===== src/rtl/lsu_pkg.sv =====
// Shared types and funct3 codes for the load/store unit.
package lsu_pkg;

   typedef enum logic [1:0] {
      ST_IDLE   = 2'd0,
      ST_REQ    = 2'd1,
      ST_WAIT_R = 2'd2,
      ST_DONE   = 2'd3
   } lsu_state_e;

   localparam logic [2:0] F3_B  = 3'b000;
   localparam logic [2:0] F3_H  = 3'b001;
   localparam logic [2:0] F3_W  = 3'b010;
   localparam logic [2:0] F3_BU = 3'b100;
   localparam logic [2:0] F3_HU = 3'b101;

endpackage


===== src/rtl/lsu_align.sv =====
// Byte-lane logic: store strobes and replication, load lane extraction and
// sign/zero extension, and misalignment detection. Purely combinational.
module lsu_align
   import lsu_pkg::*;
(
   input  logic        we_i,
   input  logic [2:0]  funct3_i,
   input  logic [1:0]  addr_lo_i,
   input  logic [31:0] wdata_i,
   input  logic [31:0] rdata_i,
   output logic [3:0]  wstrb_o,
   output logic [31:0] wdata_o,
   output logic [31:0] rdata_o,
   output logic        misaligned_o
);

   logic [31:0] rd_shift;
   logic [7:0]  rd_byte;
   logic [15:0] rd_half;

   assign rd_shift = rdata_i >> {addr_lo_i, 3'b000};
   assign rd_byte  = rd_shift[7:0];
   assign rd_half  = addr_lo_i[1] ? rdata_i[31:16] : rdata_i[15:0];

   // NOTE: every output gets a default first so no path can infer a latch.
   always_comb begin
      wstrb_o      = 4'b1111;
      wdata_o      = wdata_i;
      rdata_o      = rdata_i;
      misaligned_o = 1'b0;
      case (funct3_i)
         F3_B, F3_BU: begin
            wstrb_o = 4'b0001 << addr_lo_i;
            wdata_o = {4{wdata_i[7:0]}};
            rdata_o = funct3_i[2] ? {24'h0, rd_byte} : {{24{rd_byte[7]}}, rd_byte};
         end
         F3_H, F3_HU: begin
            wstrb_o      = 4'b0011 << {addr_lo_i[1], 1'b0};
            wdata_o      = {2{wdata_i[15:0]}};
            rdata_o      = funct3_i[2] ? {16'h0, rd_half} : {{16{rd_half[15]}}, rd_half};
            misaligned_o = addr_lo_i[0];
         end
         // F3_W and the undefined codes all behave as a full word.
         default: misaligned_o = |addr_lo_i;
      endcase
      if (!we_i) wstrb_o = 4'b0000;
   end

endmodule


===== src/rtl/load_store_unit.sv =====
// Multi-cycle load/store unit bridging the execute stage to a valid/ready +
// rvalid data bus. Define MISALIGN_TRAP_EN to skip the bus on misaligned accesses.
module load_store_unit
   import lsu_pkg::*;
(
   input  logic        clock,
   input  logic        reset,
   input  logic        req_i,
   input  logic        we_i,
   input  logic [2:0]  funct3_i,
   input  logic [31:0] addr_i,
   input  logic [31:0] wdata_i,
   output logic [31:0] rdata_o,
   output logic        stall_o,
   output logic        done_o,
   output logic        misaligned_o,
   output logic        bus_valid_o,
   input  logic        bus_ready_i,
   output logic        bus_we_o,
   output logic [31:0] bus_addr_o,
   output logic [3:0]  bus_wstrb_o,
   output logic [31:0] bus_wdata_o,
   input  logic        bus_rvalid_i,
   input  logic [31:0] bus_rdata_i
);

`ifdef MISALIGN_TRAP_EN
   localparam logic TRAP_EN = 1'b1;
`else
   localparam logic TRAP_EN = 1'b0;
`endif

   lsu_state_e  state_q, state_d;
   logic        we_q, we_d;
   logic [2:0]  funct3_q, funct3_d;
   logic [31:0] addr_q, addr_d;
   logic [31:0] wdata_q, wdata_d;
   logic [3:0]  wstrb_q, wstrb_d;
   logic [31:0] rdata_q, rdata_d;
   logic        misaligned_q, misaligned_d;

   logic        in_idle;
   logic [3:0]  al_wstrb;
   logic [31:0] al_wdata;
   logic [31:0] al_rdata;
   logic        al_misaligned;
   logic        trap;

   // One aligner serves both paths: live inputs while IDLE, latched fields afterwards.
   assign in_idle = (state_q == ST_IDLE);

   lsu_align u_align (
      .we_i         (in_idle ? we_i : we_q),
      .funct3_i     (in_idle ? funct3_i : funct3_q),
      .addr_lo_i    (in_idle ? addr_i[1:0] : addr_q[1:0]),
      .wdata_i      (wdata_i),
      .rdata_i      (bus_rdata_i),
      .wstrb_o      (al_wstrb),
      .wdata_o      (al_wdata),
      .rdata_o      (al_rdata),
      .misaligned_o (al_misaligned)
   );

   assign trap = TRAP_EN & al_misaligned;

   always_comb begin
      state_d      = state_q;
      we_d         = we_q;
      funct3_d     = funct3_q;
      addr_d       = addr_q;
      wdata_d      = wdata_q;
      wstrb_d      = wstrb_q;
      rdata_d      = rdata_q;
      misaligned_d = misaligned_q;
      case (state_q)
         ST_IDLE: if (req_i) begin
            we_d         = we_i;
            funct3_d     = funct3_i;
            addr_d       = addr_i;
            wdata_d      = al_wdata;
            wstrb_d      = al_wstrb;
            misaligned_d = trap;
            if (trap) begin
               rdata_d = 32'h0;
               state_d = ST_DONE;
            end else begin
               state_d = ST_REQ;
            end
         end
         ST_REQ: if (bus_ready_i) state_d = we_q ? ST_DONE : ST_WAIT_R;
         ST_WAIT_R: if (bus_rvalid_i) begin
            rdata_d = al_rdata;
            state_d = ST_DONE;
         end
         default: begin
            misaligned_d = 1'b0;
            state_d      = ST_IDLE;
         end
      endcase
   end

   // NOTE: sequential state uses non-blocking assignments only; reset is synchronous.
   always_ff @(posedge clock) begin
      if (reset) begin
         state_q      <= ST_IDLE;
         we_q         <= 1'b0;
         funct3_q     <= 3'b000;
         addr_q       <= 32'h0;
         wdata_q      <= 32'h0;
         wstrb_q      <= 4'b0000;
         rdata_q      <= 32'h0;
         misaligned_q <= 1'b0;
      end else begin
         state_q      <= state_d;
         we_q         <= we_d;
         funct3_q     <= funct3_d;
         addr_q       <= addr_d;
         wdata_q      <= wdata_d;
         wstrb_q      <= wstrb_d;
         rdata_q      <= rdata_d;
         misaligned_q <= misaligned_d;
      end
   end

   assign done_o       = (state_q == ST_DONE);
   assign stall_o      = req_i & (state_q != ST_DONE);
   assign misaligned_o = misaligned_q;
   assign rdata_o      = rdata_q;
   assign bus_valid_o  = (state_q == ST_REQ);
   assign bus_we_o     = we_q;
   assign bus_addr_o   = {addr_q[31:2], 2'b00};
   assign bus_wstrb_o  = wstrb_q;
   assign bus_wdata_o  = wdata_q;

endmodule


===== config.mk =====
export PLATFORM = asap7
export DESIGN_NAME = load_store_unit
export DESIGN_NICKNAME = d
export VERILOG_FILES = /design/src/rtl/lsu_pkg.sv /design/src/rtl/lsu_align.sv /design/src/rtl/load_store_unit.sv
export SDC_FILE = /design/constraint.sdc
export NUM_CORES = 1
export LEC_CHECK = 0
export ABC_AREA = 1
export BUFFER_PORTS_ARGS = -buffer_cell BUFx4_ASAP7_75t_R
export CORE_MARGIN = 2
export CORE_UTILIZATION = 50
export CORNER = TC
export DETAILED_ROUTE_END_ITERATION = 16
export PLACE_DENSITY = 0.77
export SLEW_MARGIN = 20
export SYNTH_ARGS = -nofsm -noshare
export SYNTH_HDL_FRONTEND = slang
export SYNTH_SLANG_ARGS = --single-unit

===== constraint.sdc =====
# times in ps, capacitances in fF
create_clock -name clock -period 380 [get_ports clock]
set_clock_uncertainty 20 [all_clocks]
set_input_delay 19 -clock clock [delete_from_list [all_inputs] [get_ports clock]]
set_output_delay 19 -clock clock [all_outputs]
set_load 0.5 [all_outputs]

===== asap7_excerpts/config.mk =====
# From asap7/config.mk (excerpt)
# A value set with ?= is a default, which the design's own settings replace.
export DONT_USE_CELLS          = *x1p*_ASAP7* *xp*_ASAP7*
export DONT_USE_CELLS          += SDF* ICG*
export PLACE_DENSITY ?= 0.60
export MIN_ROUTING_LAYER       ?= M2
export MIN_CLK_ROUTING_LAYER   ?= M4
export MAX_ROUTING_LAYER       ?= M7

===== asap7_excerpts/tech.lef =====
# From asap7/lef/asap7_tech_1x_201209.lef (excerpt)
LAYER M2
  TYPE ROUTING ;
  DIRECTION HORIZONTAL ;
  WIDTH 0.018 ;
  PITCH 0.045 0.036 ;
END M2
LAYER M3
  TYPE ROUTING ;
  DIRECTION VERTICAL ;
  PITCH 0.036 ;
  WIDTH 0.018 ;
END M3
LAYER M4
  TYPE ROUTING ;
  DIRECTION HORIZONTAL ;
  PITCH 0.048 ;
  WIDTH 0.024 ;
END M4
LAYER M5
  TYPE ROUTING ;
  DIRECTION VERTICAL ;
  PITCH 0.048 ;
  WIDTH 0.024 ;
END M5
LAYER M6
  TYPE ROUTING ;
  DIRECTION HORIZONTAL ;
  PITCH 0.064 ;
  WIDTH 0.032 ;
END M6
LAYER M7
  TYPE ROUTING ;
  DIRECTION VERTICAL ;
  PITCH 0.064 ;
  WIDTH 0.032 ;
  TYPE ROUTING ;
  DIRECTION VERTICAL ;
END M7
# From asap7/lef/asap7sc7p5t_28_R_1x_220121a.lef (excerpt)
SITE asap7sc7p5t
  CLASS CORE ;
  SIZE 0.054 BY 0.270 ;
END asap7sc7p5t

===== asap7_excerpts/setRC.tcl =====
# From asap7/setRC.tcl (excerpt)
# kohm/um and fF/um, for estimates until the routed wires are extracted.
set_layer_rc -layer M2 -resistance 4.62311E-02 -capacitance 1.84542E-01
set_layer_rc -layer M3 -resistance 3.63251E-02 -capacitance 1.53955E-01
set_layer_rc -layer M4 -resistance 2.03083E-02 -capacitance 1.89434E-01
set_layer_rc -layer M5 -resistance 1.93005E-02 -capacitance 1.71593E-01
set_layer_rc -layer M6 -resistance 1.18619E-02 -capacitance 1.76146E-01
set_layer_rc -layer M7 -resistance 1.25311E-02 -capacitance 1.47030E-01
set_wire_rc -signal -resistance 3.23151E-02 -capacitance 1.73323E-01
set_wire_rc -clock -resistance 5.13971E-02 -capacitance 1.44549E-01

===== asap7_excerpts/cells.lib =====
/* Excerpt of the cell library that the flow read, with its values unchanged. Cells: for some kinds
   of gate, the type with the most instances after synthesis of the first run. Some cells of the
   worst setup path after layout of the first run are included. Delay tables are given for some arcs
   of that path. The other tables are samples, cut to their first index points. Units and nominal
   conditions, the same in each file, are given once. Everything else is left out. */
/* asap7/lib/NLDM/asap7sc7p5t_AO_RVT_TT_nldm_211120.lib.gz */
library (asap7sc7p5t_AO_RVT_TT_nldm_211120) {
  delay_model : table_lookup;
  capacitive_load_unit (1,ff);
  leakage_power_unit : "1pW";
  time_unit : "1ps";
  voltage_unit : "1V";
  nom_temperature : 25;
  nom_voltage : 0.7;
  operating_conditions (PVT_0P7V_25C) {
    process : 1;
    temperature : 25;
    voltage : 0.7;
  }
  power_lut_template (power_template_7x7_x1) {
    variable_1 : input_transition_time;
    variable_2 : total_output_net_capacitance;
  }
  cell (AOI21x1_ASAP7_75t_R) {
    area : 0.11664;
    leakage_power () {
      value : 126.959;
    }
    pin (Y) {
      direction : output;
      function : "(!A1 * !B) + (!A2 * !B)";
      max_capacitance : 23.04;
      internal_power () {
        related_pin : "B";
        when : "(!A1 * !A2)";
        rise_power (power_template_7x7_x1) {
          index_1 ("5, 10, 20");
          index_2 ("0.36, 0.72");
          values ( \
            "0.253657, 0.257604", \
            "0.247912, 0.252821", \
            "0.24765, 0.247589" \
          );
        }
      }
    }
    pin (A1) {
      direction : input;
      capacitance : 1.11252;
      rise_capacitance : 1.09883;
      fall_capacitance : 1.11252;
    }
    pin (A2) {
      direction : input;
      capacitance : 0.963289;
      rise_capacitance : 0.963289;
      fall_capacitance : 0.962465;
    }
    pin (B) {
      direction : input;
      capacitance : 1.13437;
      rise_capacitance : 1.13437;
      fall_capacitance : 1.1324;
    }
  }
}
/* asap7/lib/NLDM/asap7sc7p5t_INVBUF_RVT_TT_nldm_220122.lib.gz */
library (asap7sc7p5t_INVBUF_RVT_TT_nldm_211120) {
  lu_table_template (delay_template_7x7_x1) {
    variable_1 : input_net_transition;
    variable_2 : total_output_net_capacitance;
  }
  cell (BUFx2_ASAP7_75t_R) {
    area : 0.0729;
    pin (Y) {
      direction : output;
      function : "A";
      max_capacitance : 92.16;
      timing () {
        related_pin : "A";
        timing_sense : positive_unate;
        timing_type : combinational;
        cell_fall (delay_template_7x7_x1) {
          index_1 ("5, 10, 20, 40, 80, 160, 320");
          index_2 ("1.44, 2.88, 5.76, 11.52, 23.04, 46.08, 92.16");
          values ( \
            "18.469, 21.5177, 26.7805, 36.4587, 55.2937, 92.8053, 167.651", \
            "20.1543, 23.2247, 28.4881, 38.1668, 57.0363, 94.5265, 169.396", \
            "23.8343, 26.8191, 32.0155, 41.7962, 60.6564, 98.2173, 173.081", \
            "30.2713, 33.4216, 38.7057, 48.4234, 67.1997, 104.667, 179.54", \
            "39.1506, 42.5447, 48.1008, 57.9234, 76.8625, 114.324, 189.127", \
            "51.4428, 55.2048, 61.1634, 71.2342, 90.1515, 127.804, 202.553", \
            "67.8243, 72.1925, 78.8022, 89.4095, 108.375, 145.638, 220.33" \
          );
        }
      }
    }
    pin (A) {
      direction : input;
      capacitance : 0.534279;
      rise_capacitance : 0.534279;
      fall_capacitance : 0.53423;
    }
  }
  cell (INVx1_ASAP7_75t_R) {
    area : 0.04374;
    leakage_power () {
      value : 51.1588;
    }
    pin (Y) {
      direction : output;
      function : "!A";
      max_capacitance : 46.08;
      timing () {
        related_pin : "A";
        timing_sense : negative_unate;
        timing_type : combinational;
        cell_fall (delay_template_7x7_x1) {
          index_1 ("5, 10, 20, 40, 80, 160, 320");
          index_2 ("0.72, 1.44, 2.88, 5.76, 11.52, 23.04, 46.08");
          values ( \
            "6.00518, 8.39622, 13.0781, 22.4237, 41.1426, 78.379, 153.031", \
            "7.71302, 10.1596, 14.8368, 24.1492, 42.761, 80.0613, 154.617", \
            "10.1061, 13.3743, 18.4017, 27.697, 46.399, 83.5346, 158.105", \
            "13.269, 17.8226, 24.5832, 35.049, 53.655, 90.7296, 165.181", \
            "17.3575, 23.7179, 33.1966, 47.1425, 68.0362, 105.158, 179.514", \
            "22.5185, 31.2389, 44.3655, 63.7283, 92.1292, 134.491, 208.906", \
            "28.6074, 40.4989, 58.5851, 85.3283, 124.678, 182.428, 267.697" \
          );
        }
      }
    }
    pin (A) {
      direction : input;
      capacitance : 0.619928;
      rise_capacitance : 0.619928;
      fall_capacitance : 0.619647;
    }
  }
}
/* asap7/lib/NLDM/asap7sc7p5t_SEQ_RVT_TT_nldm_220123.lib */
library (asap7sc7p5t_SEQ_RVT_TT_nldm_220123) {
  lu_table_template (delay_template_7x7) {
    variable_1 : input_net_transition;
    variable_2 : total_output_net_capacitance;
  }
  power_lut_template (passive_power_template_7x1) {
    variable_1 : input_transition_time;
  }
  cell (DFFHQNx1_ASAP7_75t_R) {
    area : 0.2916;
    leakage_power () {
      value : 229.737;
    }
    pin (QN) {
      direction : output;
      function : "IQN";
      max_capacitance : 46.08;
      timing () {
        related_pin : "CLK";
        timing_sense : non_unate;
        timing_type : rising_edge;
        cell_fall (delay_template_7x7) {
          index_1 ("5, 10, 20, 40, 80, 160, 320");
          index_2 ("0.72, 1.44, 2.88, 5.76, 11.52, 23.04, 46.08");
          values ( \
            "45.3965, 50.6291, 58.9449, 71.3712, 92.0028, 130.155, 205.035", \
            "47.1353, 52.3665, 60.6831, 73.1098, 93.7363, 131.906, 206.78", \
            "50.4067, 55.6394, 63.9543, 76.3841, 97.0178, 135.181, 210.049", \
            "56.0443, 61.2689, 69.5821, 82.014, 102.663, 140.816, 215.688", \
            "63.7522, 69.0054, 77.3232, 89.7627, 110.403, 148.556, 223.446", \
            "74.2208, 79.4393, 87.7537, 100.194, 120.85, 159.017, 233.905", \
            "88.24, 93.4425, 101.744, 114.199, 134.848, 173.039, 247.907" \
          );
        }
      }
    }
    pin (CLK) {
      direction : input;
      capacitance : 0.474736;
      rise_capacitance : 0.474467;
      fall_capacitance : 0.474736;
      internal_power () {
        when : "(!D * !QN)";
        fall_power (passive_power_template_7x1) {
          index_1 ("5, 10");
          values ( \
            "0.573837, 0.570405" \
          );
        }
      }
    }
    pin (D) {
      direction : input;
      capacitance : 0.558822;
      rise_capacitance : 0.558822;
      fall_capacitance : 0.555706;
    }
    ff (IQN,IQNN) {
      clocked_on : "CLK";
      next_state : "!D";
    }
  }
}

; Word level (Yosys, flattened, before mapping)
; Index checks and enable logic that the tools add are counted.
[totals]
n_memories = 0
romBits = 0
latch_bits = 0
out_inout_bits = 105
ff_bits = 107
mem_bits_rw = 0
in_bits = 105
wordCells = 49
[classes]
n_mul = 0
reduce_logical = 9
n_addsub = 0
div = 0
eq_ne = 10
mux = 17
magnitude_cmp = 0
n_shift = 3
n_bitwise = 2
[op_table]
columns = cell, n
row1 = $pmux W32 S2, 2
row2 = $mux W32, 2
row3 = $shr A32 B5 Y8, 1
row4 = $mux W16, 1
row5 = $mux W2, 4
row6 = $pmux W4 S2, 1
row7 = $eq A3 B3 Y1 const B, 2
row8 = $ne A2 B2 Y1 const B, 3
row9 = $pmux W2 S3, 1
row10 = $reduce_and A2 Y1, 3
row11 = $reduce_or A2 Y1, 3
row12 = $eq A2 B2 Y1 const B, 2
row13 = $mux W4, 1
row14 = $shl A1 B2 Y4 const A, 1
row15 = $shl A2 B2 Y4 const A, 1
row16 = $eq A3 B1 Y1 const B, 1
row17 = $logic_not A3 Y1, 1
row18 = $mux W1, 3
row19 = $mux W3, 1
row20 = $reduce_and A3 Y1, 1
row21 = $eq A2 B1 Y1 const B, 1
row22 = $logic_not A2 Y1, 1
row23 = $ne A2 B1 Y1 const B, 1
row24 = $pmux W1 S2, 1
row25 = other kinds (2), 2

; Longest topological paths before layout
; Gate-level depths: netlist of the first run.
[logic_depth]
depth_word = 6
ltp_mapped = 11
mapped_depth_nobuf = 8

; Modules after synthesis
; A second synthesis of the first run with hierarchy kept.
[unflattened]
hier_cells = 842
hier_area_um2 = 96.913
[by_module_without_submodules]
columns = mod, area_per_inst_um2, cells_each, seq_area_each_um2, n_inst
row1 = load_store_unit, 76.326, 632, 30.910, 1
row2 = lsu_align, 20.587, 210, 0.000, 1

; Least setup slack after synthesis of the first run
; OpenSTA, ideal clock, no wires.
[synth_timing]
path_kind = register to register
start = register state_q[0]
end = register rdata_q[21] (netlist: rdata_o[21])
n_path_buf = 2
setup_time_ps = 20.6
required_ps = 339.4
synth_period_minus_slack_ps = 327.0
arrival_ps = 286.4
slack_ps = 53.0
stages_incl_launch_ff = 10
cell_sequence = DFFHQNx1 BUFx3 AOI21x1 INVx1 NAND2x1 OAI21x1 AOI21x1 AOI21x1 BUFx6f AOI21x1
[synth_between]
elab_chain_cells = 5
elab_cells_between_ends = 16
classes_between = 4 x eq/ne / 1 x shift / 6 x mux / 5 x reduce/logical
[synth_lines]
columns = element, line
row1 = start: declaration, load_store_unit.sv:33  ; lsu_state_e state_q, state_d;
row2 = start signal: assignment, load_store_unit.sv:114  ; state_q <= state_d;
row3 = $logic_not A2 Y1, "load_store_unit.sv:50, load_store_unit.sv:75"
row4 = $mux W2 / $mux W3 (equally long branches), "load_store_unit.sv:55, load_store_unit.sv:54"
row5 = $shr A32 B5 Y8 (tied with other cells), lsu_align.sv:21  ; assign rd_shift = rdata_i >> {addr_lo_i, 3'b000};
row6 = $mux W32 (tied with other cells), lsu_align.sv:35  ; rdata_o = funct3_i[2] ? {24'h0, rd_byte} : {{24{rd_byte[7]}}, rd_byte};
row7 = $pmux W32 S2, lsu_align.sv:31  ; case (funct3_i)
row8 = end signal: assignment, load_store_unit.sv:120  ; rdata_q <= rdata_d;
row9 = end: declaration, load_store_unit.sv:39  ; logic [31:0] rdata_q, rdata_d;
; Several ways; a longest one is shown, not always the timed one.
; A chain may end at the register's enable or synchronous reset.

; Final worst setup path of the first run
[layout_timing]
start = register state_q[1]
end = register rdata_q[3] (netlist: rdata_o[3])
; Same word-level chain as after synthesis.

; Use of the excerpt's cells after synthesis of the first run
[synth_cells_by_type]
columns = cell, n, total_area_um2
row1 = INVx1, 146, 6.386
row2 = DFFHQNx1, 106, 30.910
row3 = AOI21x1, 98, 11.431
row4 = BUFx2, 67, 4.884
row5 = types not in the excerpt (21), 294, 29.481
row6 = all cells, 711, 83.091

; Cell delays on the worst setup path of the routed design of the first run
; Extracted parasitics: loads include the wires, and delays are computed at the effective capacitance, not at the whole load.
[layout_path_start]
path_kind = register to register
launch_clk_at_ps = 67.7
[layout_arcs]
columns = cell, arc, edge_in_out, input_wire_delay_ps, input_transition_ps, load_cap_fF, cell_delay_ps
row1 = DFFHQNx1, CLK -> QN, rise -> fall, 0.0, 32.5, 1.97, 62.1
row2 = BUFx3, A -> Y, fall -> fall, 0.2, 29.4, 5.49, 30.5
row3 = AOI21x1, A1 -> Y, fall -> rise, 0.4, 17.8, 0.69, 12.6
row4 = INVx1, A -> Y, rise -> fall, 0.1, 19.3, 1.92, 14.7
row5 = NAND2x2, A -> Y, fall -> rise, 0.2, 17.6, 7.01, 25.9
row6 = BUFx4f, A -> Y, rise -> rise, 0.5, 38.8, 12.90, 35.7
row7 = AOI21x1, B -> Y, rise -> fall, 0.7, 35.2, 0.70, 13.3
row8 = BUFx3, A -> Y, fall -> fall, 0.1, 20.5, 19.86, 38.2
row9 = AOI21x1, A2 -> Y, fall -> rise, 10.0, 63.0, 1.38, 24.4
row10 = AOI21x1, B -> Y, rise -> fall, 0.1, 28.8, 0.87, 12.9
row11 = BUFx2, A -> Y, fall -> fall, 0.1, 27.9, 1.14, 25.7
row12 = AOI21x1, A2 -> Y, fall -> rise, 0.1, 9.1, 0.57, 10.8
row13 = BUFx2, A -> Y, rise -> rise, 0.0, 14.2, 0.73, 18.7
[layout_path_end]
arrival_ps = 405.6
required_ps = 418.3
slack_ps = 12.7

==> results of run 1 <==
[timing repair]
item | CTS | global route
setup buffers | 0 | 1
resized for setup | 0 | 1
endpoints found under the setup margin | 0 | 12
hold buffers | 196 | 86
endpoints found under the hold margin | 106 | 53
[state kept, by name, summed over array words and instances (netlist names)]
register	count
bus_wstrb_o	4
rdata_o	32
addr_q	32
funct3_q	3
state_q	2
bus_wdata_o	32
bus_we_o	1
[power groups by stage]
stage / Clock (mW) / Sequential [mW] / Combinational [mW]
floorplan: 0 / 0.403 / 0.228
global placement: 0 / 0.404 / 0.321
detailed placement: 0 / 0.404 / 0.325
CTS: 0.182 / 0.390 / 0.375
global route: 0.191 / 0.392 / 0.412
finish: 0.181 / 0.390 / 0.395
[critical path: stages (launching register included)]
cell and delay (ps):
DFFHQNx1 62, BUFx3 30, AOI21x1 13, INVx1 15, NAND2x2 26, BUFx4f 36
AOI21x1 13, BUFx3 38, AOI21x1 24, AOI21x1 13, BUFx2 26, AOI21x1 11
BUFx2 19
[worst max-delay path by stage]
stage          slack [ps]     endpoint  cells after the start
2_1_floorplan          53  rdata_o[21]                      9
3_3_place_gp           32  rdata_o[21]                      8
3_5_place_dp           21  rdata_o[21]                      8
4_1_cts                14   rdata_o[2]                     12
5_1_grt              -0.4   rdata_o[3]                     12
6_report               13   rdata_o[3]                     12
[cells by family (layout without fill, tap and decap cells)]
family                 count (synthesis)  count (layout)  share of synthesized area [%]
AND/OR/NAND/NOR                       73              73                          8.317
other                                  1               3                        0.05264
AO/OA/AOI/OAI                        307             307                          39.66
buffers and inverters                224             675                          14.77
flip-flops                           106             106                          37.20
[layer usage]
layer | share of wire (%) | global-route usage (%) | vias up
M5 | 6.0 | 4.135 | 2
M6 | 0 | 0 | 0
M2 | 35 | 21.29 | 4048
M1 | - | - | 3145
M7 | 0 | 0 | -
M4 | 12 | 4.517 | 145
M3 | 47 | 20.42 | 608
[synthesized netlist by cell type]
library cell	count	area (um2)
BUFx3	3	0.2624
INVx2	4	0.2333
TIELOx1	1	0.04374
BUFx6f	3	0.4374
AOI22x1	6	0.8748
OAI21x1	15	1.750
NOR2x2	3	0.4374
OR3x1	1	0.08748
OAI22x1	7	1.021
AND2x2	4	0.3499
AOI21x1	98	11.43
AO22x1	2	0.2624
INVx1	146	6.386
OA211x2	10	1.166
DFFHQNx1	106	30.91
AO21x1	68	5.949
INVx3	1	0.07290
AO221x1	1	0.1458
NAND2x2	1	0.1458
BUFx2	67	4.884
NOR2x1	28	2.449
OA21x2	98	10.00
NAND2x1	32	2.799
NAND3x1	4	0.6415
AOI211x1	2	0.3499
[metrics by stage]
stage               power (mW)  worst slack, ps
finish                  0.9669            12.71
global route            0.9953          -0.3716
CTS                     0.9467            13.60
detailed placement      0.7293            21.14
global placement        0.7246            32.02
floorplan               0.6305            52.98
[final cells by class]
| cell class | instances | area (um2) |
|---|---|---|
| Inverter | 151 | 6.707 |
| Clock buffer | 9 | 0.9185 |
| Tie cell | 3 | 0.1312 |
| Timing Repair Buffer | 508 | 43.65 |
| Multi-Input combinational cell | 380 | 39.86 |
| Tap cell | 94 | 2.741 |
| Fill cell | 746 | 36.54 |
| Clock inverter | 7 | 0.9477 |
| Sequential cell | 106 | 30.91 |
==> out/qor.yml, run 1 <==
status: "finished clean"
post-route-util_pct: 77.50
vdd_drop_max_mv: 2.977
layout_common_cells: "BUFx2 (282), BUFx4 (215), INVx1 (145)"
syn_inst: 711
synth_seq_area_share_pct: 37.20
place_area_um2: 103.3
clk_pin_slew_ps: 33
grt.overflow.total: 0
cts_root_buf: "BUFx4"
required_ps: 418
grt_pass1_vias: 7343
powerDensity_mw_per_mm2: 7682
maxCapViolCount: 0
cts_sinks: 106
final_common_cell: "BUFx2"
power.leakage_nw: 121.7
hold_path_end: "bus_wdata_o[22]"
seqPwrFrac_pct: 40.3
dp.cells: 959
cts.path.max_buffers: 2
timing.rr.end: "rdata_o[3]"
start_util_pct: 51.16
routabilityCongestion: 0.5873
crit_type: "flop to flop"
path_max_fanout: 17
crit_arrival_ps: 406
wl_per_cell_um: 2.060
yosys_warnings: 1
worstHoldStart: "reset"
route.m3.wl_mm: 1.224
internal-power_mw: 0.6384
via_count: 7948
fin_crit_sh_pct: 96.66
worstSetupStartpointType: "flop"
ff2ff_path_depth: 12
diodes: 0
fmaxAchievable_mhz: 2723
syn-cell-area_um2: 83.09
worstMarginPinSlew_ps: 161.1
cts_tree: "built"
fin_crit_ps: 367.3
reg2reg_from: "state_q[1]"
track_usage_pct: 10.31
grt_max_degree: 59
clockPowerShare_pct: 18.8
p_comb_share_pct: 40.9
hold_viol: 0
swShare_pct: 33.97
die_y_um: 16.89
grt_first_pass_wirelength_mm: 3.781
netlist-cell-type-count: 25
slew-limit-headroom_pct: 49.66
layout.nets: 1264
ys_ff_latch: 106
routed_wl_mm: 2.591
cts_max_level: 3
wl_m2_um: 902
final_cell_area_um2: 125.9
final_antenna_net_count: 0
ff2ff_setup_slack_ps: 13
cp-startpoint: "state_q[1]"
setup_viol: 0
viasPerCell: 6.318
cts_buffers: 9
final_cells: 1258
whs_ps: 0.3890
wl_m4_um: 307
ioPinCount: 210
p_sw_mw: 0.3284
die_width_um: 16.89
port_buffers: 206
end_kind: "flop"
area_delta_synth_final_pct: 51.48
hold_class: "input pin to flop"
drive_gt1_share_pct: 55.50
min_path_cells: 3
drt_pre_antenna_iters: 4
slew_violations: 0
drc: 0
syn_area_per_cell_um2: 0.1169
core_area_um2: 162.4
die_area_um2: 285.3
dp_hpwl_mm: 1.773
setup_tns_ps: 0
rows: 47
worstSkewPairLatency_ps: 70
drt_iter0_markers: 123
(Power assumes the default switching activity.)
==> run 2: changes to the inputs <==
- PLACE_DENSITY: 0.77 -> unset
- PLACE_DENSITY_LB_ADDON: unset -> 0.25
==> out/qor.yml, run 2 (same netlist as run 1, synthesis figures left out) <==
status: "complete, but fails checks"
violations: "setup timing"
vdd_drop_max_mv: 2.990  # +0.46%
worstSkewPairLatency_ps: 68  # about the same
rows: 47  # unchanged
viasPerCell: 6.427  # +1.7%
ff2ff_setup_slack_ps: -5  # -17 ps
hold_viol: 0  # unchanged
port_buffers: 206  # unchanged
grt_max_degree: 59  # unchanged
routabilityCongestion: 0.6119  # +4.2%
die_y_um: 16.89  # unchanged
core_area_um2: 162.4  # unchanged
grt.overflow.total: 0  # unchanged
grt_first_pass_wirelength_mm: 3.779  # about the same
clk_pin_slew_ps: 32  # about the same
setup_tns_ps: -4.588  # -4.588 ps
fill_cells: 753  # +0.94%
drc: 0  # unchanged
drt_iter0_markers: 179  # +46%
area_delta_synth_final_pct: 49.22
preCtsSetupSlack_ps: 9.488  # -11.65 ps
cp_top_family: "compound AO/OA/AOI/OAI gates"
worstMarginPinSlew_ps: 154.4  # -6.670 ps
power.leakage_nw: 119.0  # -2.2%
required_ps: 418  # about the same
track_usage_pct: 10.25  # -0.061 points
end_kind: "flop"
start_util_pct: 51.16  # unchanged
final_antenna_net_count: 0  # unchanged
via_count: 7937  # -0.14%
fin_crit_sh_pct: 101.2  # +4.6 points
crit_arrival_ps: 423  # +17 ps
drive_gt1_share_pct: 54.60  # -0.90 points
ioPinCount: 210  # unchanged
powerDensity_mw_per_mm2: 7798  # +1.5%
path_buf_inv: 3  # -3
rsz0062_at_grt: "yes"
cts_max_level: 3  # unchanged
die_width_um: 16.89  # unchanged
ff2ff_path_depth: 9  # -3
cts_sinks: 106  # unchanged
layout_setup_ws_ps: -4.588  # -17.30 ps
hold_class: "input pin to flop"
cts_root_buf: "BUFx4"
final_common_cell: "BUFx2"
post-route-util_pct: 76.34  # -1.2 points
max_stage_delay_ps: 73  # +11 ps
wl_m2_um: 841  # -6.8%
path_max_fanout: 12  # -5
critPathSlowestCell: "DFFHQNx1"
setup_viol: 1  # +1
critical_path.cell_chain: "AND2x2 > NAND2x1 > NAND2x2 > BUFx6f > AOI211x1 > AOI21x1 > BUFx2 > AOI21x1 > BUFx2"
layout_common_cells: "BUFx2 (261), BUFx4 (215), INVx1 (145)"
crit_cells: 9  # -3
grt_pass1_vias: 7506  # +2.2%
layout.nets: 1241  # -1.8%
crit_type: "flop to flop"
cts.path.max_buffers: 2  # unchanged
maxCapViolCount: 0  # unchanged
drt_pre_antenna_iters: 4  # unchanged
diodes: 0  # unchanged
wl_m4_um: 281  # -8.5%
fin_crit_ps: 384.6  # +17.30 ps
fmaxAchievable_mhz: 2600  # -4.5%
slew-limit-headroom_pct: 51.75  # +2.1 points
route.m3.wl_mm: 1.243  # +1.6%
worstSetupStartpointType: "flop"
die_area_um2: 285.3  # unchanged
cts_buffers: 9  # unchanged
slew_violations: 0  # unchanged
dp_hpwl_mm: 1.729  # -2.5%
wl_per_cell_um: 2.051  # -0.42%
routed_wl_mm: 2.533  # -2.2%
cts_tree: "built"
min_path_cells: 6  # +3
[run 2: cell count changes in the layout (fill, tap and decap cells not counted), sizes merged]
cell,delta
BUF,-19
INV,-3
CKINVDC,-1
[run 2: cell type report]
cell class	count	area, um2	area share, %
timing repair buffer	485	41.92	33.81
multi-input combinational	380	39.86	32.15
sequential	106	30.91	24.93
inverter	151	6.707	5.409
tap	94	2.741	2.211
clock buffer	13	1.473	1.188
clock inverter	3	0.2479	0.1999
tie	3	0.1312	0.1058
[run 2: metrics by stage]
stage	instance area (um2)	hold slack [ps]	power (mW)	instances
6_report	124.0	0.6181	0.9669	1235
5_1_grt	124.0	-1.852	0.9939	1235
4_1_cts	119.2	-27.13	0.9490	1171
3_5_place_dp	103.2	32.44	0.7285	959
3_3_place_gp	103.2	32.15	0.7253	959
2_1_floorplan	83.18	4.806	0.6305	713
[run 2: worst paths after layout]
path | startpoint | endpoint
setup / recovery | state_q[1] | rdata_o[1]
hold / removal | bus_rdata_i[10] | rdata_o[2]
setup reg to reg | state_q[1] | rdata_o[1]
hold reg to reg | addr_q[0] | addr_q[0]
[run 2: timing repair]
item	in CTS	in global routing
gates resized for setup	0	1
hold buffers	196	63
endpoints found under the hold margin	106	42
setup buffers	0	1
setup endpoints to repair	0	22
[run 2: per-layer routing]
| layer | global-route usage (%) | part of all wire [%] | up-vias |
|---|---|---|---|
| M7 | 0 | 0 | - |
| M6 | 0 | 0 | 0 |
| M5 | 4.277 | 6.6 | 2 |
| M4 | 3.925 | 11 | 150 |
| M3 | 21.04 | 49 | 551 |
| M2 | 20.65 | 33 | 4135 |
| M1 | - | - | 3099 |
[run 2: worst register-to-register path: cells and delay by family, from the launching register on]
kind | cells | stage delay, ps
AO/OA/AOI/OAI | 3 | 110
buffers and inverters | 3 | 84
flip-flops | 1 | 73
AND/OR/NAND/NOR | 3 | 89
[run 2: report_power, final]
part           leakage, nW  internal (mW)  total (mW)  switching, mW
Clock                 2.11         0.0739       0.184          0.110
Sequential            23.8          0.376       0.391         0.0149
Combinational         93.1          0.204       0.392          0.187
==> run 3: changes to the inputs <==
- SETUP_SLACK_MARGIN: unset -> 2.0
==> out/qor.yml, run 3 (same netlist as run 1, synthesis figures left out) <==
status: "finished clean"
rows: 47  # unchanged
path_buf_inv: 2  # -1
via_count: 7925  # -0.15%
power.leakage_nw: 119.1  # about the same
cts_root_buf: "BUFx4"
grt_pass1_vias: 7531  # +0.33%
cts_buffers: 9  # unchanged
vdd_drop_max_mv: 2.988  # about the same
setup_tns_ps: 0  # +4.588 ps
routabilityCongestion: 0.6119  # unchanged
worstSetupStartpointType: "flop"
end_kind: "flop"
grt_max_degree: 59  # unchanged
drc: 0  # unchanged
die_area_um2: 285.3  # unchanged
max_stage_delay_ps: 73  # about the same
grt_first_pass_wirelength_mm: 3.781  # about the same
critical_path.cell_chain: "AND2x2 > NAND2x1 > NAND2x2 > BUFx6f > AOI211x1 > OAI21x1 > AOI21x1 > BUFx2"
die_y_um: 16.89  # unchanged
required_ps: 418  # about the same
fmaxAchievable_mhz: 2738  # +5.3%
area_delta_synth_final_pct: 49.40
cts_sinks: 106  # unchanged
crit_type: "flop to flop"
die_width_um: 16.89  # unchanged
m2_usage_pct: 20.65  # unchanged
diodes: 0  # unchanged
dp.cells: 959  # unchanged
final_antenna_net_count: 0  # unchanged
fin_crit_ps: 365.2  # -19.40 ps
gr-max-usage-layer: "M3"
ioPinCount: 210  # unchanged
ff2ff_setup_slack_ps: 15  # +19 ps
slew-limit-headroom_pct: 51.27  # -0.47 points
cts_max_level: 3  # unchanged
setup_viol: 0  # -1
hold_viol: 0  # unchanged
port_buffers: 206  # unchanged
cts_tree: "built"
whs_ps: 0.6765  # +0.05836 ps
cts.path.max_buffers: 2  # unchanged
grt.overflow.total: 0  # unchanged
drive_gt1_share_pct: 54.68  # +0.079 points
crit_arrival_ps: 403  # -20 ps
worstMarginPinSlew_ps: 155.9  # +1.510 ps
timing.rr.end: "bus_wstrb_o[2]"
start_util_pct: 51.16  # unchanged
core_area_um2: 162.4  # unchanged
critPathSlowestCell: "DFFHQNx1"
fill_cells: 749  # -0.53%
dp_hpwl_mm: 1.729  # unchanged
hold_class: "input pin to flop"
worstSkewPairLatency_ps: 68  # about the same
maxCapViolCount: 0  # unchanged
drt_pre_antenna_iters: 4  # unchanged
cp-startpoint: "state_q[1]"
viasPerCell: 6.407  # -0.31%
path_max_fanout: 12  # unchanged
power_mw: 0.9675  # about the same
layout_common_cells: "BUFx2 (263), BUFx4 (215), INVx1 (145)"
m3_usage_pct: 21.13  # +0.095 points
ff2ff_path_depth: 8  # -1
crit_cells: 8  # -1
routed_wl_mm: 2.529  # -0.16%
layout.nets: 1243  # +0.16%
wl_per_cell_um: 2.044  # -0.32%
powerDensity_mw_per_mm2: 7794  # about the same
grt_util_m4_pct: 3.925  # unchanged
final_common_cell: "BUFx2"
fin_crit_sh_pct: 96.10  # -5.1 points
crit_end: "bus_wstrb_o[2]"
final_cells: 1237  # +0.16%
reg2reg_from: "state_q[1]"
clk_pin_slew_ps: 32  # about the same
track_usage_pct: 10.26  # about the same
cp_top_family: "compound AO/OA/AOI/OAI gates"
place_area_um2: 103.2  # unchanged
final_cell_area_um2: 124.1  # +0.12%
drt_iter0_markers: 184  # +2.8%
slew_violations: 0  # unchanged
## run 3: changes by cell type in the layout (fill, tap and decap cells not counted), sizes merged
cell / change
BUF: +2
## run 3: area by class of cell
| class | instances | area (um2) | share of cell area, % |
|---|---|---|---|
| clock buffers | 13 | 1.473 | 1.186 |
| tie cells | 3 | 0.1312 | 0.1057 |
| flip-flops and latches | 106 | 30.91 | 24.90 |
| inverters | 151 | 6.707 | 5.403 |
| well taps | 94 | 2.741 | 2.208 |
| clock inverters | 3 | 0.2479 | 0.1997 |
| multi-input cells | 380 | 39.86 | 32.11 |
| repair buffers | 487 | 42.06 | 33.89 |
## run 3: worst min-delay path by stage
stage | cells past startpoint | slack [ps] | from | endpoint
2_1_floorplan | 2 | 5 | wdata_i[10] | bus_wdata_o[26]
3_3_place_gp | 3 | 32 | wdata_i[12] | bus_wdata_o[28]
3_5_place_dp | 3 | 32 | wdata_i[14] | bus_wdata_o[30]
4_1_cts | 4 | -26 | wdata_i[21] | bus_wdata_o[21]
5_1_grt | 6 | -0.1 | bus_rdata_i[25] | rdata_o[9]
6_report | 6 | 0.7 | bus_rdata_i[10] | rdata_o[2]
## run 3: through the flow
stage	worst slack [ps]	utilization (%)
2_1_floorplan	52.98	-
3_3_place_gp	17.82	63.55
3_5_place_dp	9.488	63.55
4_1_cts	5.092	73.45
5_1_grt	-0.9006	76.43
6_report	14.81	76.43
## run 3: worst reg2reg max path, delay by kind of cell (launching register included)
kind / cells / stage delay [ps]
and+or+nand+nor: 3 / 87
buffers and inverters: 2 / 63
AOI/OAI and AO/OA: 3 / 114
DFF: 1 / 73
## run 3: timing repair
item,CTS,global route
endpoints found under the setup margin,0,24
endpoints found under the hold margin,106,41
setup buffers,0,1
resized for setup,0,1
hold buffers,197,64
## run 3: report_power, final
group / internal, mW / total, mW / switching, mW
Clock: 0.0739 / 0.184 / 0.110
Combinational: 0.205 / 0.393 / 0.188
Sequential: 0.376 / 0.391 / 0.0149
## run 3: routing by layer
metal | share of wire (%) | wire length, um | vias up
M7 | 0 | 0 | -
M4 | 11 | 284 | 144
M2 | 33 | 839 | 4139
M5 | 6.4 | 161 | 2
M6 | 0 | 0 | 0
M1 | - | - | 3103
M3 | 49 | 1244 | 537
